<file path="src/rtl/cpu_pkg.sv">
// Shared CPU definitions: next-PC op encodings, reset PC and the fetch-state encoding.
package cpu_pkg;

  localparam logic [2:0] OP_SEQ = 3'b000;
  localparam logic [2:0] OP_B   = 3'b001;
  localparam logic [2:0] OP_J   = 3'b010;
  localparam logic [2:0] OP_RA  = 3'b011;

  localparam logic [31:0] DEFAULT_RESET_PC = 32'h0000_3000;

  typedef enum logic [1:0] {
    IDLE = 2'd0,
    REQ  = 2'd1,
    WAIT = 2'd2,
    HOLD = 2'd3
  } fetch_state_e;

endpackage

</file>
<file path="src/rtl/redirect_target.sv">
// Redirect target and taken computation, using the same next-PC rules as the NPC path.
module redirect_target
  import cpu_pkg::*;
#(
  parameter int unsigned NPC_W = 3
) (
  input  logic [NPC_W-1:0] op,
  input  logic [31:0]      pc,
  input  logic [31:0]      offset,
  input  logic [25:0]      j_address,
  input  logic [31:0]      reg_address,
  input  logic             if_branch,
  output logic             taken,
  output logic [31:0]      target
);

  logic [31:0] pc4;

  // Select the target by op; untaken branches and sequential ops do not redirect.
  always_comb begin
    pc4    = pc + 32'd4;
    taken  = 1'b0;
    target = pc4;
    case (op)
      OP_B: begin
        taken  = if_branch;
        target = pc4 + (offset << 2);
      end
      OP_J: begin
        taken  = 1'b1;
        target = {pc4[31:28], j_address, 2'b00};
      end
      OP_RA: begin
        taken  = 1'b1;
        target = reg_address;
      end
      default: begin
        taken  = 1'b0;
        target = pc4;
      end
    endcase
  end

endmodule

</file>
<file path="src/rtl/fetch_sequencer.sv">
// IF-stage controller: owns the PC, sequences imem req/gnt/rvalid fetches and
// presents instructions to decode with valid/stall. Redirects kill wrong-path fetches.
module fetch_sequencer
  import cpu_pkg::*;
#(
  parameter logic [31:0]  RESET_PC = DEFAULT_RESET_PC,
  parameter int unsigned  NPC_W    = 3
) (
  input  logic             clk,
  input  logic             reset_n,
  input  logic             redirect_valid,
  input  logic [NPC_W-1:0] redirect_op,
  input  logic [31:0]      redirect_pc,
  input  logic [31:0]      offset,
  input  logic [25:0]      j_address,
  input  logic [31:0]      reg_address,
  input  logic             if_branch,
  input  logic             id_stall,
  output logic             imem_req,
  output logic [31:0]      imem_addr,
  input  logic             imem_gnt,
  input  logic             imem_rvalid,
  input  logic [31:0]      imem_rdata,
  output logic             if_valid,
  output logic [31:0]      if_instr,
  output logic [31:0]      if_pc,
  output logic             misalign_err
);

  fetch_state_e state, state_next;

  logic [31:0] pc;
  logic [31:0] fetch_pc;
  logic [31:0] pend_pc;
  logic        pend_valid;
  logic        kill;

  logic        taken;
  logic [31:0] target;
  logic        redir;
  logic        resp;
  logic        deliver;

  redirect_target #(
    .NPC_W (NPC_W)
  ) u_redirect_target (
    .op          (redirect_op),
    .pc          (redirect_pc),
    .offset      (offset),
    .j_address   (j_address),
    .reg_address (reg_address),
    .if_branch   (if_branch),
    .taken       (taken),
    .target      (target)
  );

  // Qualify redirect and response events used by both the FSM and the datapath.
  always_comb begin
    redir   = redirect_valid && taken;
    resp    = (state == WAIT) && imem_rvalid;
    deliver = resp && !kill && !redir;
  end

  // State register.
  always_ff @(posedge clk or negedge reset_n) begin
    if (!reset_n) state <= IDLE;
    else          state <= state_next;
  end

  // Next-state logic.
  always_comb begin
    state_next = state;
    case (state)
      IDLE: state_next = REQ;
      REQ:  if (imem_gnt) state_next = WAIT;
      WAIT: begin
        if (imem_rvalid) begin
          if (kill || redir)  state_next = REQ;
          else if (id_stall)  state_next = HOLD;
          else                state_next = REQ;
        end
      end
      HOLD: if (redir || !id_stall) state_next = REQ;
      default: state_next = IDLE;
    endcase
  end

  // Memory-side outputs; the address is the PC register, so it is stable until granted.
  always_comb begin
    imem_req  = (state == REQ);
    imem_addr = pc;
  end

  // PC, pending redirect, kill, and IF/ID output registers.
  // A redirect seen in REQ without a grant is parked in pend_pc so imem_addr stays
  // stable; the held fetch completes normally and the next fetch uses the target.
  always_ff @(posedge clk or negedge reset_n) begin
    if (!reset_n) begin
      pc           <= RESET_PC;
      fetch_pc     <= '0;
      pend_pc      <= '0;
      pend_valid   <= 1'b0;
      kill         <= 1'b0;
      if_valid     <= 1'b0;
      if_instr     <= '0;
      if_pc        <= '0;
      misalign_err <= 1'b0;
    end else begin
      case (state)
        REQ: begin
          if (imem_gnt) begin
            fetch_pc   <= pc;
            pend_valid <= 1'b0;
            kill       <= redir;
            if (redir)           pc <= target;
            else if (pend_valid) pc <= pend_pc;
            else                 pc <= pc + 32'd4;
          end else if (redir) begin
            pend_pc    <= target;
            pend_valid <= 1'b1;
          end
        end
        WAIT: begin
          if (redir) pc <= target;
          if (imem_rvalid) kill <= 1'b0;
          else if (redir)  kill <= 1'b1;
        end
        default: begin
          if (redir) pc <= target;
        end
      endcase

      if (deliver) begin
        if_valid <= 1'b1;
        if_instr <= imem_rdata;
        if_pc    <= fetch_pc;
      end else if (redir && ((state == HOLD) || resp)) begin
        if_valid <= 1'b0;
      end else if (if_valid && !id_stall) begin
        if_valid <= 1'b0;
      end

      if (redir && (target[1:0] != 2'b00)) misalign_err <= 1'b1;
    end
  end

endmodule

</file>
<file path="config.mk">
export PLATFORM = asap7
export DESIGN_NAME = fetch_sequencer
export DESIGN_NICKNAME = d
export VERILOG_FILES = /design/src/rtl/cpu_pkg.sv /design/src/rtl/redirect_target.sv /design/src/rtl/fetch_sequencer.sv
export SDC_FILE = /design/constraint.sdc
export NUM_CORES = 1
export LEC_CHECK = 0
export BUFFER_PORTS_ARGS = -buffer_cell BUFx4_ASAP7_75t_R
export CAP_MARGIN = 20
export CORE_MARGIN = 2
export CORE_UTILIZATION = 48
export CORNER = BC
export DETAILED_ROUTE_END_ITERATION = 10
export PLACE_DENSITY = 0.74
export SLEW_MARGIN = 0
export SYNTH_ARGS = -nofsm -noshare
export SYNTH_HDL_FRONTEND = slang
export SYNTH_SLANG_ARGS = --single-unit
</file>
<file path="constraint.sdc">
# times in ps, capacitances in fF
create_clock -name clk -period 425 [get_ports clk]
set_input_delay 85 -clock clk [delete_from_list [all_inputs] [get_ports clk]]
set_output_delay 85 -clock clk [all_outputs]
set_load 5 [all_outputs]
</file>
<file path="asap7_excerpts/config.mk">
# From asap7/config.mk (excerpt)
# A value set with ?= is a default, which the design's own settings replace.
export DONT_USE_CELLS          = *x1p*_ASAP7* *xp*_ASAP7*
export DONT_USE_CELLS          += SDF* ICG*
export IO_PLACER_H             ?= M4
export IO_PLACER_V             ?= M5
export PLACE_DENSITY ?= 0.60
export MIN_ROUTING_LAYER       ?= M2
export MIN_CLK_ROUTING_LAYER   ?= M4
export MAX_ROUTING_LAYER       ?= M7
</file>
<file path="asap7_excerpts/tech.lef">
# From asap7/lef/asap7_tech_1x_201209.lef (excerpt)
LAYER M2
  TYPE ROUTING ;
  DIRECTION HORIZONTAL ;
  WIDTH 0.018 ;
  PITCH 0.045 0.036 ;
END M2
LAYER M3
  TYPE ROUTING ;
  DIRECTION VERTICAL ;
  PITCH 0.036 ;
  WIDTH 0.018 ;
END M3
LAYER M4
  TYPE ROUTING ;
  DIRECTION HORIZONTAL ;
  PITCH 0.048 ;
  WIDTH 0.024 ;
END M4
LAYER M5
  TYPE ROUTING ;
  DIRECTION VERTICAL ;
  PITCH 0.048 ;
  WIDTH 0.024 ;
END M5
LAYER M6
  TYPE ROUTING ;
  DIRECTION HORIZONTAL ;
  PITCH 0.064 ;
  WIDTH 0.032 ;
END M6
LAYER M7
  TYPE ROUTING ;
  DIRECTION VERTICAL ;
  PITCH 0.064 ;
  WIDTH 0.032 ;
  TYPE ROUTING ;
  DIRECTION VERTICAL ;
END M7
# From asap7/lef/asap7sc7p5t_28_R_1x_220121a.lef (excerpt)
SITE asap7sc7p5t
  CLASS CORE ;
  SIZE 0.054 BY 0.270 ;
END asap7sc7p5t
</file>
<file path="asap7_excerpts/setRC.tcl">
# From asap7/setRC.tcl (excerpt)
# kohm/um and fF/um, for estimates until the routed wires are extracted.
set_layer_rc -layer M2 -resistance 4.62311E-02 -capacitance 1.84542E-01
set_layer_rc -layer M3 -resistance 3.63251E-02 -capacitance 1.53955E-01
set_layer_rc -layer M4 -resistance 2.03083E-02 -capacitance 1.89434E-01
set_layer_rc -layer M5 -resistance 1.93005E-02 -capacitance 1.71593E-01
set_layer_rc -layer M6 -resistance 1.18619E-02 -capacitance 1.76146E-01
set_layer_rc -layer M7 -resistance 1.25311E-02 -capacitance 1.47030E-01
set_wire_rc -signal -resistance 3.23151E-02 -capacitance 1.73323E-01
set_wire_rc -clock -resistance 5.13971E-02 -capacitance 1.44549E-01
</file>
<file path="asap7_excerpts/cells.lib">
/* Parts of the Liberty data used for synthesis and timing (excerpt, values as in the source).
   Cells: for some kinds of gate, the type with the most total area after synthesis of the first
   run. It also covers part of the worst setup path after layout of the first run. Some of that
   path's arcs have their delay table, in full. Units and nominal conditions, the same in each file,
   are given once. Everything else is left out. */
/* asap7/lib/NLDM/asap7sc7p5t_AO_RVT_FF_nldm_211120.lib.gz */
library (asap7sc7p5t_AO_RVT_FF_nldm_211120) {
  delay_model : table_lookup;
  capacitive_load_unit (1,ff);
  leakage_power_unit : "1pW";
  time_unit : "1ps";
  voltage_unit : "1V";
  nom_temperature : 0;
  nom_voltage : 0.77;
  operating_conditions (PVT_0P77V_0C) {
    process : 1;
    temperature : 0;
    voltage : 0.77;
  }
  lu_table_template (delay_template_7x7_x1) {
    variable_1 : input_net_transition;
    variable_2 : total_output_net_capacitance;
  }
  cell (AO21x1_ASAP7_75t_R) {
    area : 0.08748;
    leakage_power () {
      value : 82.0151;
    }
    pin (Y) {
      direction : output;
      function : "(A1 * A2) + (B)";
      max_capacitance : 46.08;
      timing () {
        related_pin : "A1";
        timing_sense : positive_unate;
        timing_type : combinational;
        cell_fall (delay_template_7x7_x1) {
          index_1 ("5, 10, 20, 40, 80, 160, 320");
          index_2 ("0.72, 1.44, 2.88, 5.76, 11.52, 23.04, 46.08");
          values ( \
            "14.2571, 16.4411, 20.2241, 27.1479, 40.5492, 67.1766, 120.356", \
            "15.7496, 17.9323, 21.7202, 28.649, 42.0583, 68.6894, 121.87", \
            "18.6259, 20.8265, 24.6215, 31.5558, 44.9752, 71.6158, 124.8", \
            "22.8343, 25.0844, 28.9883, 36.0342, 49.4996, 76.1285, 129.303", \
            "28.8652, 31.261, 35.103, 42.2648, 55.7363, 82.5066, 135.692", \
            "37.7409, 40.306, 44.4185, 51.5643, 65.0574, 91.8543, 145.171", \
            "51.3679, 54.197, 58.655, 65.942, 79.5256, 106.239, 159.547" \
          );
        }
      }
    }
    pin (A1) {
      direction : input;
      capacitance : 0.620008;
    }
    pin (A2) {
      direction : input;
      capacitance : 0.634173;
    }
    pin (B) {
      direction : input;
      capacitance : 0.634463;
    }
  }
}
/* asap7/lib/NLDM/asap7sc7p5t_OA_RVT_FF_nldm_211120.lib.gz */
library (asap7sc7p5t_OA_RVT_FF_nldm_211120) {
  cell (OA21x2_ASAP7_75t_R) {
    area : 0.10206;
    leakage_power () {
      value : 118.393;
    }
    pin (Y) {
      direction : output;
      function : "(A1 * B) + (A2 * B)";
      max_capacitance : 92.16;
    }
    pin (A1) {
      direction : input;
      capacitance : 0.618357;
    }
    pin (A2) {
      direction : input;
      capacitance : 0.64849;
    }
    pin (B) {
      direction : input;
      capacitance : 0.636321;
    }
  }
}
/* asap7/lib/NLDM/asap7sc7p5t_SIMPLE_RVT_FF_nldm_211120.lib.gz */
library (asap7sc7p5t_SIMPLE_RVT_FF_nldm_250407) {
  lu_table_template (delay_template_7x7) {
    variable_1 : input_net_transition;
    variable_2 : total_output_net_capacitance;
  }
  cell (AND3x1_ASAP7_75t_R) {
    area : 0.08748;
    cell_leakage_power : 64.4823;
    leakage_power () {
      value : 64.4823;
    }
    pin (Y) {
      direction : output;
      function : "(A * B * C)";
      max_capacitance : 46.08;
    }
    pin (A) {
      direction : input;
      capacitance : 0.653322;
    }
    pin (B) {
      direction : input;
      capacitance : 0.612447;
    }
    pin (C) {
      direction : input;
      capacitance : 0.645417;
    }
  }
  cell (NAND2x1_ASAP7_75t_R) {
    area : 0.08748;
    cell_leakage_power : 73.0228;
    leakage_power () {
      value : 73.0228;
    }
    pin (Y) {
      direction : output;
      function : "(!A) + (!B)";
      max_capacitance : 46.08;
    }
    pin (A) {
      direction : input;
      capacitance : 1.07898;
    }
    pin (B) {
      direction : input;
      capacitance : 1.08055;
    }
  }
  cell (NOR3x1_ASAP7_75t_R) {
    area : 0.16038;
    pin (Y) {
      direction : output;
      function : "(!A * !B * !C)";
      max_capacitance : 46.08;
      timing () {
        related_pin : "A";
        timing_sense : negative_unate;
        timing_type : combinational;
        cell_rise (delay_template_7x7) {
          index_1 ("5, 10, 20, 40, 80, 160, 320");
          index_2 ("0.72, 1.44, 2.88, 5.76, 11.52, 23.04, 46.08");
          values ( \
            "6.5491, 8.56408, 12.4378, 19.9998, 34.9844, 64.8903, 124.518", \
            "7.87921, 9.92119, 13.8058, 21.4021, 36.4334, 66.3029, 125.986", \
            "9.55968, 12.2477, 16.7024, 24.3232, 39.3542, 69.2684, 128.99", \
            "11.7696, 15.2238, 20.8781, 30.1026, 45.3081, 75.283, 134.99", \
            "14.5459, 18.9811, 26.3959, 38.2301, 56.8136, 87.3586, 147.068", \
            "18.1054, 23.7526, 33.2829, 48.5728, 72.8269, 110.281, 171.413", \
            "22.2067, 29.6078, 41.7849, 61.4368, 92.863, 141.954, 217.339" \
          );
        }
      }
    }
    pin (A) {
      direction : input;
      capacitance : 1.43523;
    }
    pin (B) {
      direction : input;
      capacitance : 1.39649;
    }
    pin (C) {
      direction : input;
      capacitance : 1.3572;
    }
  }
}
/* asap7/lib/NLDM/asap7sc7p5t_SEQ_RVT_FF_nldm_220123.lib */
library (asap7sc7p5t_SEQ_RVT_FF_nldm_220123) {
  cell (DFFASRHQNx1_ASAP7_75t_R) {
    area : 0.37908;
    leakage_power () {
      value : 190.671;
    }
    pin (QN) {
      direction : output;
      function : "IQN";
      max_capacitance : 46.08;
    }
    pin (CLK) {
      direction : input;
      capacitance : 0.503152;
    }
    pin (D) {
      direction : input;
      capacitance : 0.623429;
    }
    pin (RESETN) {
      direction : input;
      capacitance : 0.802909;
    }
    pin (SETN) {
      direction : input;
      capacitance : 1.16446;
    }
    ff (IQN,IQNN) {
      clear : "!SETN";
      clocked_on : "CLK";
      next_state : "!D";
      preset : "!RESETN";
    }
  }
}
</file>
== Word-level counts from Yosys, hierarchy flattened ==
Cells that the tools add are included.
Cells by class
  reductions and logical operators: 26
  equality and inequality tests: 10
  add/subtract/negate cells: 3
  bitwise logic cells: 1
  mux-type cells: 21
Operators with widths (number)
  2-to-1 mux 32 bit: 5
  one-hot mux 32 bit (3 select lines): 1
  adder 32 x 3 -> 32 bit, second input constant: 2
  adder 32 bit: 1
  2-to-1 mux 2 bit: 5
  AND reduction 3 bit: 3
  one-hot mux 2 bit (4 select lines): 1
  nonzero test 2 bit: 4
  logical AND 1 bit: 7
  2-to-1 mux 1 bit: 7
  equality test 3 x 2 -> 1 bit, second input constant: 2
  AND reduction 2 bit: 3
  equality test 2 bit, second input constant: 2
  inequality test 2 bit, second input constant: 2
  one-hot mux 1 bit (2 select lines): 2
  equality test 3 x 1 -> 1 bit, second input constant: 1
  logical NOT 1 bit: 3
  logical OR 1 bit: 3
  inequality test 3 bit, second input constant: 1
  nonzero test 3 bit: 1
  equality test 2 x 1 -> 1 bit, second input constant: 1
  logical NOT 2 bit: 1
  inequality test 2 x 1 -> 1 bit, second input constant: 1
  OR reduction 2 bit: 1
  NOT 1 bit: 1
Storage, ports and cells
  logic and storage cells: 71
  register bits after elaboration: 166
  output and inout bits: 99
  bits of input ports: 164

== Depth between registers and ports, before layout ==
Gate-level depths: netlist of the first run.
  depth after elaboration: 8
  gate-level depth with buffers: 17
  mapped depth without buffers: 15

== Hierarchy ==
Synthesis of the first run repeated with hierarchy kept, for this count alone.
Unflattened totals
  cells, all modules: 1456
  area, all modules: 190.823 um^2
By module, submodules not included
  fetch_sequencer: seq. area each 62.927 um^2, area each 123.143 um^2, times used 1, cells each 848
  redirect_target: seq. area each 0.000 um^2, area each 67.680 um^2, times used 1, cells each 608

== Worst setup path before layout of the first run ==
Ideal clock, no wire load.
  path type: input-to-reg
  from: in redirect_pc[2]
  to: reg pc[31] (netlist: imem_addr[31])
  setup time: 5.7 ps
  setup slack: -21.2 ps
  stages: 16
  required time: 419.3 ps
  arrival time: 440.5 ps
  path buffers: 2
  cell sequence: BUFx2 > XOR2x2 > FAx1 > FAx1 > BUFx2 > OR2x2 > AOI211x1 > NOR3x1 > AND3x1 > AO21x1 > AO221x1 > AOI211x1 > OA221x2 > AO21x1 > OA211x2 > AO221x2
On the way
  longest elaborated chain between the ends: 6
  elaborated cells on any way between the ends: 7
  those cells by class: add/sub (2); mux (5)
RTL lines
  start: declaration: line fetch_sequencer.sv:13  | input logic [31:0] redirect_pc,
  adder 32 x 3 -> 32 bit *: line redirect_target.sv:21  | pc4 = pc + 32'd4;
  adder 32 bit: line redirect_target.sv:27  | target = pc4 + (offset << 2);
  one-hot mux 32 bit (3 select lines) *: line redirect_target.sv:24  | case (op)
  2-to-1 mux 32 bit: line fetch_sequencer.sv:115  | if (redir) pc <= target;
  2-to-1 mux 32 bit: line fetch_sequencer.sv:111  | if (imem_gnt) begin
  2-to-1 mux 32 bit *
  end signal: assignment: line fetch_sequencer.sv:115
  end signal: assignment: line fetch_sequencer.sv:116  | else if (pend_valid) pc <= pend_pc;
  end signal: assignment: line fetch_sequencer.sv:117  | else pc <= pc + 32'd4;
  end: declaration: line fetch_sequencer.sv:32  | logic [31:0] pc;
Every way passes the cells marked *; elsewhere a longest branch is shown, timed or not. The select of a mux whose other input is x is not followed.
A chain may end at the register's enable or synchronous reset.

== Worst setup path after layout of the first run ==
Same ends and word-level chain as after synthesis.

== Use of the excerpt's cells after synthesis of the first run ==
Instances and area
  DFFASRHQNx1: number 166, area 62.927 um^2
  OA21x2: number 129, area 13.166 um^2
  NAND2x1: number 132, area 11.547 um^2
  AO21x1: number 115, area 10.060 um^2
  AND3x1: number 94, area 8.223 um^2
  NOR3x1: number 5, area 0.802 um^2
  types not in the excerpt (42): number 808, area 83.223 um^2
  total: number 1449, area 189.948 um^2

== Slew, load and delay along the final worst setup path of the first run ==
Loads are pin plus wire capacitance. Wire resistance can move a delay away from a plain table lookup.
Launch
  path type: input-to-reg
  arrival at the input port: 85.0 ps
Arcs
  BUFx4: timing arc A -> Y, edges fall -> fall, input wire delay 0.1 ps, input transition 0.5 ps, fanout 5, load 4.95 fF, arc delay 19.1 ps, output arrival 104.3 ps
  XOR2x2: timing arc B -> Y, edges fall -> rise, input wire delay 0.6 ps, input transition 12.5 ps, fanout 2, load 2.73 fF, arc delay 28.4 ps, output arrival 133.3 ps
  FAx1: timing arc A -> CON, edges rise -> fall, input wire delay 0.1 ps, input transition 12.8 ps, fanout 2, load 2.94 fF, arc delay 22.0 ps, output arrival 155.5 ps
  FAx1: timing arc A -> CON, edges fall -> rise, input wire delay 0.2 ps, input transition 36.6 ps, fanout 6, load 4.93 fF, arc delay 43.7 ps, output arrival 199.4 ps
  OR2x2: timing arc A -> Y, edges rise -> rise, input wire delay 0.2 ps, input transition 72.8 ps, fanout 1, load 1.08 fF, arc delay 27.1 ps, output arrival 226.7 ps
  AOI211x1: timing arc A1 -> Y, edges rise -> fall, input wire delay 0.1 ps, input transition 8.7 ps, fanout 1, load 1.61 fF, arc delay 15.5 ps, output arrival 242.3 ps
  NOR3x1: timing arc A -> Y, edges fall -> rise, input wire delay 0.1 ps, input transition 23.8 ps, fanout 2, load 1.94 fF, arc delay 14.4 ps, output arrival 256.8 ps
  AND3x1: timing arc C -> Y, edges rise -> rise, input wire delay 0.3 ps, input transition 20.7 ps, fanout 1, load 0.76 fF, arc delay 19.2 ps, output arrival 276.3 ps
  AO21x2: timing arc A1 -> Y, edges rise -> rise, input wire delay 0.1 ps, input transition 9.3 ps, fanout 4, load 3.22 fF, arc delay 18.7 ps, output arrival 295.1 ps
  AO221x1: timing arc B1 -> Y, edges rise -> rise, input wire delay 0.3 ps, input transition 13.8 ps, fanout 4, load 4.22 fF, arc delay 29.8 ps, output arrival 325.2 ps
  AOI211x1: timing arc A2 -> Y, edges rise -> fall, input wire delay 0.7 ps, input transition 30.5 ps, fanout 2, load 3.05 fF, arc delay 28.6 ps, output arrival 354.5 ps
  OA221x2: timing arc A2 -> Y, edges fall -> fall, input wire delay 0.7 ps, input transition 39.7 ps, fanout 2, load 1.98 fF, arc delay 38.1 ps, output arrival 393.4 ps
  AO21x1: timing arc A1 -> Y, edges fall -> fall, input wire delay 0.2 ps, input transition 11.8 ps, fanout 1, load 0.51 fF, arc delay 15.6 ps, output arrival 409.2 ps
  OA211x2: timing arc B -> Y, edges fall -> fall, input wire delay 0.0 ps, input transition 6.5 ps, fanout 2, load 1.32 fF, arc delay 25.8 ps, output arrival 435.0 ps
  AO221x2: timing arc B2 -> Y, edges fall -> fall, input wire delay 0.1 ps, input transition 10.8 ps, fanout 1, load 0.65 fF, arc delay 24.0 ps, output arrival 459.1 ps
At the end point
  arrival time: 459.2 ps
  required time: 479.8 ps
  setup slack: 20.6 ps

==> summary.txt, run 1 <==
Clock network
  – Post-CTS Setup Repair Bufs: 0
  – CTS tree: built
  – H-tree Lvls: 4
  – Inserted Clock Buffers: 17
  – Post-CTS Hold Fix Bufs: 0
  – CTS sink cnt: 166
  – Root buffer cell: BUFx4
  – Clock buffer depth: 2
  – CTS resizes: 0
  – Clk Latency, worst-skew pair: 64 ps
  – Clk slew on worst S/H paths: 12 ps

Worst setup path
  – Worst setup EP type: flop
  – CP Data Arrival Time: 459 ps
  – Worst setup SP type: input port
  – Worst path required time: 480 ps
  – Critical path peak fanout: 6
  – R2r startpoint: imem_addr[2]
  – Crit Path Category: in2reg
  – CP Launch Point: redirect_pc[2]

Timing
  – RSZ-0062 raised after global routing: false
  – Setup violations, final: 0
  – Clock skew: 3.90 ps
  – Slew Viols, Final: 0
  – Fin crit period: 404 ps
  – Slew HR: 54.1%
  – Hold WS: 30.4 ps
  – Final Hold Vio Count: 0
  – PnR worst setup slack: 20.6 ps
  – Fmax: 2470 MHz
  – Final period utilization: 95.1%
  – Actual slew at the worst max-slew pin: 147 ps

Synthesis
  – Adder-cell share of the synthesized area: 1.32%
  – Post-synthesis sequential area ratio: 33.1%
  – Main flop type after synthesis: DFFASRHQNx1
  – Yosys warns: 1
  – Yosys reg bits: 166
  – XOR/XNOR Fraction of Synth Area: 6.52%
  – Post-synth top area cell: DFFASRHQNx1
  – Largest family of logic cells by synthesized area: compound AO/OA/AOI/OAI gates
  – FFs w/ async S/R, synth: 100%
  – Post-synthesis cell type count: 48
  – Post-Synthesis Cells: 1449
  – Mean post-synth cell area: 0.131 um^2
  – Netlist Area Pre-Place: 190 um^2
  – Simple-gate share of the synthesized area: 23.9%
  – Ranking of synthesized cells by area: DFFASRHQNx1 (33%), OA21x2 (6.9%), NAND2x1 (6.1%), AO21x1 (5.3%), AND3x1 (4.3%)
  – Top-area cell type share of the netlist area: 33.1%
  – Compound-Gate Fraction of Synth Area: 27.7%

Detailed routing
  – M4 WL post-DR: 618 um
  – M2 WL: 1.78 mm
  – Wire length per cell: 2.56 um
  – M3 Routed Length: 2.57 mm
  – DRT Pass-1 Iters: 4
  – Drt drc: 0
  – ANT nets after route: 0
  – Post-DR vias/cell: 7.68
  – Detailed-route wire length: 5.25 mm
  – DRT iter0 DRCs: 458
  – Vias: 15800

Die
  – # IOs: 263
  – Die area: 571 um^2
  – Die height: 23.9 um
  – Starting density of the core: 48.6%
  – FP Rows: 73
  – Core area: 391 um^2
  – Die W: 23.9 um

Flow run
  – Max Cap Violations: 0

GRT
  – Largest net degree at the start of global routing: 61
  – Vias in the first global route: 13900
  – Total GRT Usage: 10.8%
  – Grt ovf: 0
  – First-pass GRT wire length: 7.83 mm

Power and ir drop
  – Comb pwr share: 54.6%
  – Pint: 2.39 mW
  – PD cells: 16800 nW/um^2
  – Max IR drop VDD: 0.00604 V
  – Sequential power share: 31.8%
  – Psw: 1.56 mW
  – Clock share of power: 13.5%
  – Net Sw Frac: 39.4%
  – P_leak: 134 nW

Placed design
  – I/O Buffers: 260
  – Final HPWL DP: 4.28 mm
  – GP Congestion: 0.608
  – Pre-CTS WS: -35.7 ps
  – Placed cells: 2020

Finish
  – Area growth syn-to-layout: 23.4%
  – Layout Nets: 2059
  – Fraction of layout instances using a drive strength above 1: 40.2%
  – Core Util, Final: 60.0%
  – Ant diodes: 0
  – Finished Layout Cells: 2052

Status
  – Status: finished, final reports clean

Hold path
  – Worst min-delay path category: in2async
==> cell type report <==
class / instances / area, um^2
clock buffer: 23 / 4.43
clock inverter: 9 / 0.773
fill: 2090 / 156
inverter: 158 / 6.91
multi-input combinational: 1034 / 113
sequential: 166 / 62.9
tap: 146 / 4.26
tie: 166 / 7.26
timing repair buffer: 350 / 34.9
==> routing by layer <==
layer	vias up	global-route usage (%)
M1	5831	-
M2	8620	23.5
M3	1123	22.3
M4	193	3.22
M5	2	3.90
M6	0	0
M7	-	0
==> power groups by stage <==
stage | combinational (mW) | sequential, mW | clock, mW
CTS | 2.16 | 1.26 | 0.539
global route | 2.24 | 1.27 | 0.556
global placement | 2.14 | 1.27 | 0
floorplan | 1.60 | 1.24 | 0
detailed placement | 2.16 | 1.27 | 0
finish | 2.16 | 1.26 | 0.534
==> through the flow <==
step                cell area, um^2  TNS, ps  power, mW
finish                          234        0       3.95
global route                    234        0       4.07
CTS                             234        0       3.96
detailed placement              229     -228       3.43
global placement                229     -174       3.41
floorplan                       197    -7.30       2.84
==> registers in the layout, indices dropped and copies added, names as in the netlist <==
register,flops
pend_pc,32
fetch_pc,32
if_instr,32
misalign_err,1
pend_valid,1
state,2
kill,1
if_valid,1
imem_addr,32
if_pc,32
==> placed cells by master, fill, tap and decap left out, types with 9 or more instances in the layout <==
cell and count:
AND2x2 58, AND3x1 94, AND4x1 38, AND5x1 14, AO21x1 114, AO221x1 19
AO222x2 14, AO22x1 14, AO32x1 12, AOI211x1 12, AOI21x1 41, BUFx10 16
BUFx3 81, BUFx4 261, BUFx6f 9, DFFASRHQNx1 166, INVx1 158, MAJx2 16
NAND2x1 132, NAND3x1 13, NOR2x1 33, OA211x2 39, OA21x2 129, OAI21x1 23
OR2x2 29, OR3x1 47, OR4x1 10, TIEHIx1 166, XNOR2x2 41, XOR2x2 33
==> synth_stat cells (3+ instances only) <==
master / instances
AND2x2: 58
AND3x1: 94
AND4x1: 38
AND5x1: 14
AO21x1: 115
AO221x1: 19
AO222x2: 14
AO22x1: 14
AO31x2: 7
AO32x1: 12
AOI211x1: 12
AOI21x1: 41
AOI221x1: 5
AOI22x1: 7
BUFx2: 79
BUFx3: 4
BUFx6f: 6
DFFASRHQNx1: 166
INVx1: 158
MAJx2: 16
NAND2x1: 132
NAND3x1: 13
NOR2x1: 33
NOR3x1: 5
OA211x2: 39
OA21x2: 129
OA31x2: 4
OAI21x1: 23
OAI22x1: 4
OR2x2: 29
OR3x1: 48
OR4x1: 10
OR5x1: 7
XNOR2x2: 41
XOR2x1: 3
XOR2x2: 33
==> critical path, cell delays in order <==
cell and delay [ps]:
BUFx4 19, XOR2x2 28, FAx1 22, FAx1 44, OR2x2 27, AOI211x1 16
NOR3x1 14, AND3x1 19, AO21x2 19, AO221x1 30, AOI211x1 29, OA221x2 38
AO21x1 16, OA211x2 26, AO221x2 24
==> logic make-up (layout without fill, tap and decap cells) <==
kind of cell | Yosys count | count (layout)
compound gates | 454 | 454
xor+xnor | 77 | 77
simple gates | 485 | 485
fa+ha+maj | 18 | 18
flops | 166 | 166
buf+inv | 248 | 540
other cells | 1 | 166
==> worst paths after layout <==
kind                            endpoint  slack (ps)  cells past startpoint
setup reg to reg           imem_addr[28]          33                     12
hold / removal               if_instr[4]          30                      1
min in group clk            misalign_err          37                      1
setup / recovery           imem_addr[31]          21                     15
max in group asynchronous   fetch_pc[28]         282                      2
hold reg to reg             misalign_err          37                      1
No activity file was read; power rests on OpenSTA's default activity.
==> inputs of run 2 (changes only) <==
--- a/config.mk
+++ b/config.mk
@@ -11,7 +11,7 @@
 export CORE_UTILIZATION = 48
 export CORNER = BC
 export DETAILED_ROUTE_END_ITERATION = 10
-export PLACE_DENSITY = 0.74
+export PLACE_DENSITY_LB_ADDON = 0.3
 export SLEW_MARGIN = 0
 export SYNTH_ARGS = -nofsm -noshare
 export SYNTH_HDL_FRONTEND = slang
==> run 2 against run 1 <==
Flip-flop and latch count unchanged. Total power increased by 0.70%. Hold slack improved by 3.5 ps. Sequential power about the same. Cell count increased by 1.5%. Critical path depth increased by 1. Non-clock buffer count increased by 31. Via count increased by 0.53%. Worst setup slack improved by 1.2 ps. Register-to-register slack improved by 11 ps. Wire length decreased by 0.25%. Cell area increased by 1.3%. Critical path type unchanged. Critical endpoint is now imem_addr[27].
==> summary.txt, run 2 (synthesized netlist as in run 1, its figures left out) <==
Detailed routing
  – DRT iter0 DRCs: 448 (-2.2%)
  – Post-DR vias/cell: 7.61 (-0.92%)
  – ANT nets after route: 0 (unchanged)
  – Detailed-route wire length: 5.24 mm (-0.25%)
  – Vias: 15900 (+0.53%)
  – Drt drc: 0 (unchanged)
  – Wire length per cell: 2.52 um (-1.7%)
  – DRT Pass-1 Iters: 4 (unchanged)

Timing
  – Setup violations, final: 0 (unchanged)
  – Slew Viols, Final: 0 (unchanged)
  – PnR worst setup slack: 21.8 ps (+1.16 ps)
  – Fin crit period: 403 ps (-1.16 ps)
  – Final period utilization: 94.9% (-0.27 points)
  – Fmax: 2480 MHz (+0.29%)
  – Setup tns final: 0 ps (unchanged)
  – RSZ-0062 raised after global routing: false
  – Slew HR: 44.4% (-9.6 points)
  – Hold WS: 33.9 ps (+3.49 ps)
  – Clock skew: 5.02 ps (+1.12 ps)
  – Final Hold Vio Count: 0 (unchanged)
  – Actual slew at the worst max-slew pin: 178 ps (+30.8 ps)

Power and ir drop
  – Max IR drop VDD: 0.00553 V (-8.4%)
  – Total power: 3.97 mW (+0.70%)
  – PD cells: 16700 nW/um^2 (-0.57%)
  – P_leak: 137 nW (+1.9%)

Flow run
  – Max Cap Violations: 0 (unchanged)

Clock network
  – Inserted Clock Buffers: 17 (unchanged)
  – Clock buffer depth: 2 (unchanged)
  – CTS resizes: 0 (unchanged)
  – Root buffer cell: BUFx4
  – Clk slew on worst S/H paths: 12 ps (about the same)
  – CTS tree: built
  – Clk Latency, worst-skew pair: 64 ps (about the same)
  – CTS sink cnt: 166 (unchanged)
  – Post-CTS Hold Fix Bufs: 0 (unchanged)
  – Post-CTS Setup Repair Bufs: 0 (unchanged)
  – H-tree Lvls: 4 (unchanged)

Worst setup path
  – Crit Path Category: in2reg
  – CP Launch Point: redirect_pc[2]
  – Worst path required time: 469 ps (-11 ps)
  – Worst setup SP type: input port
  – Worst setup EP type: flop
  – CP Data Arrival Time: 447 ps (-12 ps)
  – Internal reg-to-reg setup slack: 45 ps (+11 ps)
  – FF-to-FF End: imem_addr[31]
  – Register-to-Register Path Depth: 11 (-1)
  – R2r startpoint: imem_addr[2]
  – Critical path peak fanout: 6 (unchanged)

Finish
  – Design area: 237 um^2 (+1.3%)
  – Most common cell after layout, fill and taps aside: BUFx4
  – Fraction of layout instances using a drive strength above 1: 41.2% (+0.93 points)
  – Most frequent cells in the layout: BUFx4 (261), DFFASRHQNx1 (166), TIEHIx1 (166), INVx1 (158), NAND2x1 (132)
  – Area growth syn-to-layout: 25.0%
  – Layout Nets: 2090 (+1.5%)
  – Ant diodes: 0 (unchanged)

Status
  – Status: finished, final reports clean

GRT
  – First-pass GRT wire length: 7.83 mm (about the same)
  – Grt ovf: 0 (unchanged)
  – Vias in the first global route: 14100 (+1.0%)
  – Largest net degree at the start of global routing: 67 (+9.8%)
  – Total GRT Usage: 10.8% (-0.012 points)

Die
  – Die height: 23.9 um (unchanged)
  – Die area: 571 um^2 (unchanged)
  – # IOs: 263 (unchanged)
  – Core area: 391 um^2 (unchanged)
  – FP Rows: 73 (unchanged)
  – Starting density of the core: 48.6% (unchanged)
  – Die W: 23.9 um (unchanged)

Placed design
  – Final HPWL DP: 4.28 mm (about the same)
  – GP Congestion: 0.625 (+2.8%)
  – I/O Buffers: 260 (unchanged)
  – Pre-CTS WS: -36.9 ps (-1.24 ps)
  – Cell Area, Placed: 232 um^2 (+1.2%)

Hold path
  – Worst min-delay path category: in2async
==> run 2: final cells by class <==
| class | count | area [um^2] |
|---|---|---|
| tie | 166 | 7.26 |
| sequential | 166 | 62.9 |
| inverter | 158 | 6.91 |
| timing repair buffer | 381 | 37.7 |
| tap | 146 | 4.26 |
| multi-input combinational | 1034 | 113 |
| clock inverter | 4 | 0.350 |
| clock buffer | 27 | 5.09 |
| fill | 2046 | 153 |
==> run 2: routing by layer <==
metal / track usage, % / wire length [um] / vias up / part of all wire, %
M1: - / - / 5893 / -
M2: 23.8 / 1780 / 8627 / 34
M3: 21.6 / 2510 / 1112 / 48
M4: 3.52 / 628 / 219 / 12
M5: 4.15 / 322 / 2 / 6.1
M6: 0 / 0 / 0 / 0
M7: 0 / 0 / - / 0
==> run 2: worst max path at each step <==
stage | endpoint | cells after the start
finish | imem_addr[27] | 16
global route | imem_addr[31] | 16
CTS | imem_addr[31] | 16
detailed placement | imem_addr[27] | 16
global placement | imem_addr[27] | 16
floorplan | imem_addr[31] | 16
==> run 2: power by group <==
part / leakage [nW] / switching, mW / internal, mW
Clock: 5.00 / 0.220 / 0.333
Sequential: 19.8 / 0.212 / 1.04
Combinational: 112 / 1.11 / 1.06
==> run 2: worst max-delay path, cell delays in order <==
cell and delay [ps]:
BUFx4 18, XOR2x2 28, FAx1 22, FAx1 45
OR2x2 27, AOI211x1 15, NOR3x1 14, AND3x1 19
AO21x2 19, AO221x1 30, AOI211x1 27, BUFx3 22
OA21x2 17, XOR2x2 20, OA211x2 23, OAI22x1 10
==> run 2: stage by stage <==
step / instances / util, %
finish: 2082 / 60.8
global route: 2082 / 60.8
CTS: 2082 / 60.8
detailed placement: 2051 / 59.4
global placement: 2051 / 59.4
floorplan: 1614 / -
==> inputs of run 3 (changes only) <==
--- a/config.mk
+++ b/config.mk
@@ -11,6 +11,7 @@
 export CORE_UTILIZATION = 48
 export CORNER = BC
 export DETAILED_ROUTE_END_ITERATION = 10
+export GPL_TIMING_DRIVEN = 0
 export PLACE_DENSITY_LB_ADDON = 0.3
 export SLEW_MARGIN = 0
 export SYNTH_ARGS = -nofsm -noshare
==> run 3 against run 2 <==
Wire length is 3.9% higher. Via count is 0.49% higher. Die area unchanged. Sequential share of layout area grew 0.53 points. Non-clock buffer count is 42 lower.
==> summary.txt, run 3 (synthesized netlist as in run 1, its figures left out) <==
Clock network
  – CTS tree: built
  – Clk slew on worst S/H paths: 13 ps (about the same)
  – CTS resizes: 0 (unchanged)
  – H-tree Lvls: 4 (unchanged)
  – Clk Latency, worst-skew pair: 65 ps (about the same)
  – Root buffer cell: BUFx4
  – CTS sink cnt: 166 (unchanged)
  – Inserted Clock Buffers: 17 (unchanged)
  – Post-CTS Setup Repair Bufs: 0 (unchanged)
  – Post-CTS Hold Fix Bufs: 0 (unchanged)
  – Clock buffer depth: 2 (unchanged)

Die
  – FP Rows: 73 (unchanged)
  – Core area: 391 um^2 (unchanged)
  – Die W: 23.9 um (unchanged)
  – Die area: 571 um^2 (unchanged)
  – Die height: 23.9 um (unchanged)
  – Starting density of the core: 48.6% (unchanged)
  – # IOs: 263 (unchanged)

Finish
  – Design area: 233 um^2 (-2.0%)
  – Most common cell after layout, fill and taps aside: BUFx4
  – Finished Layout Cells: 2041 (-2.0%)
  – Most frequent cells in the layout: BUFx4 (248), DFFASRHQNx1 (166), TIEHIx1 (166), INVx1 (158), NAND2x1 (132)
  – Area growth syn-to-layout: 22.6%
  – Layout Nets: 2048 (-2.0%)
  – Ant diodes: 0 (unchanged)
  – Fraction of layout instances using a drive strength above 1: 39.8% (-1.3 points)

Hold path
  – Worst min-delay path category: in2async

Timing
  – Slew Viols, Final: 0 (unchanged)
  – Slew HR: 55.6% (+11 points)
  – Actual slew at the worst max-slew pin: 142 ps (-35.8 ps)
  – Final period utilization: 97.9% (+3.1 points)
  – Setup violations, final: 0 (unchanged)
  – Clock skew: 4.65 ps (-0.369 ps)
  – PnR worst setup slack: 8.78 ps (-13.0 ps)
  – Hold WS: 30.2 ps (-3.70 ps)
  – Final Hold Vio Count: 0 (unchanged)
  – RSZ-0062 raised after global routing: false
  – Fmax: 2400 MHz (-3.1%)
  – Fin crit period: 416 ps (+13.0 ps)

Worst setup path
  – Crit Path Category: in2reg
  – Worst path cell trace: BUFx4, XOR2x2, FAx1, FAx1, BUFx3, OR2x2, AOI211x1, NOR3x1, AND3x1, AO21x2, AO221x1, AOI211x1, OA221x2, AO21x1, OA211x2, AO221x2
  – Slowest cell on the critical path: OA221x2
  – Worst path max stage delay: 43 ps (-2 ps)
  – Worst setup SP type: input port
  – Critical path buffers and inverters: 2 (unchanged)
  – Critical path peak fanout: 7 (+1)
  – Worst setup EP type: flop
  – Delay-heaviest family, CP: compound AO/OA/AOI/OAI gates
  – CP Data Arrival Time: 471 ps (+24 ps)
  – Worst path required time: 480 ps (+11 ps)

Detailed routing
  – M3 Routed Length: 2.64 mm (+5.1%)
  – Drt drc: 0 (unchanged)
  – Wire length per cell: 2.67 um (+5.9%)
  – DRT Pass-1 Iters: 4 (unchanged)
  – Detailed-route wire length: 5.44 mm (+3.9%)
  – M2 WL: 1.78 mm (+0.23%)
  – DRT iter0 DRCs: 439 (-2.0%)
  – ANT nets after route: 0 (unchanged)
  – Vias: 15900 (+0.49%)
  – M4 WL post-DR: 687 um (+9.4%)
  – Post-DR vias/cell: 7.81 (+2.5%)

GRT
  – First-pass GRT wire length: 8.06 mm (+3.0%)
  – Grt ovf: 0 (unchanged)
  – Total GRT Usage: 11.3% (+0.42 points)
  – Vias in the first global route: 14200 (+1.2%)
  – Largest net degree at the start of global routing: 63 (-6.0%)

Power and ir drop
  – Max IR drop VDD: 0.00669 V (+21%)
  – P_leak: 132 nW (-3.5%)
  – PD cells: 17100 nW/um^2 (+2.4%)

Status
  – Status: finished, final reports clean

Placed design
  – I/O Buffers: 247 (-5.0%)
  – Cell Area, Placed: 227 um^2 (-2.0%)
  – Final HPWL DP: 4.57 mm (+6.9%)
  – Pre-CTS WS: -49.6 ps (-12.7 ps)
  – Placed cells: 2009 (-2.0%)
  – GP Congestion: 0.637 (+1.9%)

Flow run
  – Max Cap Violations: 0 (unchanged)
==> run 3: changes by cell type in the layout (fill, tap and decap cells not counted), moves of 2 or more <==
cell and delta:
BUFx16f +2, BUFx2 +76, BUFx3 -106, BUFx4 -13, BUFx6f -3, INVx5 +3
==> run 3: through the flow <==
step | util (%) | setup TNS [ps] | power, mW
5_1_grt | 59.6 | 0 | 4.11
4_1_cts | 59.6 | 0 | 4.00
2_1_floorplan | - | -7.30 | 2.84
3_3_place_gp | 58.0 | -217 | 3.42
6_report | 59.6 | 0 | 3.99
3_5_place_dp | 58.2 | -261 | 3.44
==> run 3: area by class of cell <==
cell class,count,area [um^2]
clock buffer,25,4.84
fill,2082,158
tie,166,7.26
inverter,158,6.91
sequential,166,62.9
timing repair buffer,249,25.9
tap,146,4.26
clock inverter,7,0.642
buffer,90,7.19
multi-input combinational,1034,113
==> run 3: per-layer routing <==
metal  GRT usage [%]  share of wire (%)  up-vias
M1                 -                  -     5811
M2              23.9                 33     8669
M3              22.9                 48     1231
M4              3.70                 13      216
M5              4.46                6.1        4
M6                 0                  0        0
M7                 0                  0        -
==> run 3: final timing paths <==
kind / start / to / slack (ps) / cells after the start
min in group clk: misalign_err / misalign_err / 39 / 1
setup reg to reg: imem_addr[2] / imem_addr[31] / 17 / 11
setup / recovery: redirect_pc[3] / imem_addr[31] / 9 / 16
hold / removal: reset_n / if_instr[7] / 30 / 1
max in group asynchronous: reset_n / imem_addr[12] / 299 / 2
hold reg to reg: misalign_err / misalign_err / 39 / 1
==> run 3: power breakdown <==
group	internal, mW	switching, mW	total (mW)
combinational	1.05	1.13	2.17
clock	0.325	0.233	0.559
sequential	1.04	0.214	1.26
==> run 3: worst reg2reg max path, stage by stage (launching register included) <==
cell,delay [ps]
DFFASRHQNx1,56
OR5x1,47
OR5x1,43
OR2x2,27
OR3x1,33
OR3x1,33
OR3x1,35
OR5x1,43
NOR2x1,14
XNOR2x2,26
OA211x2,21
AO221x2,25
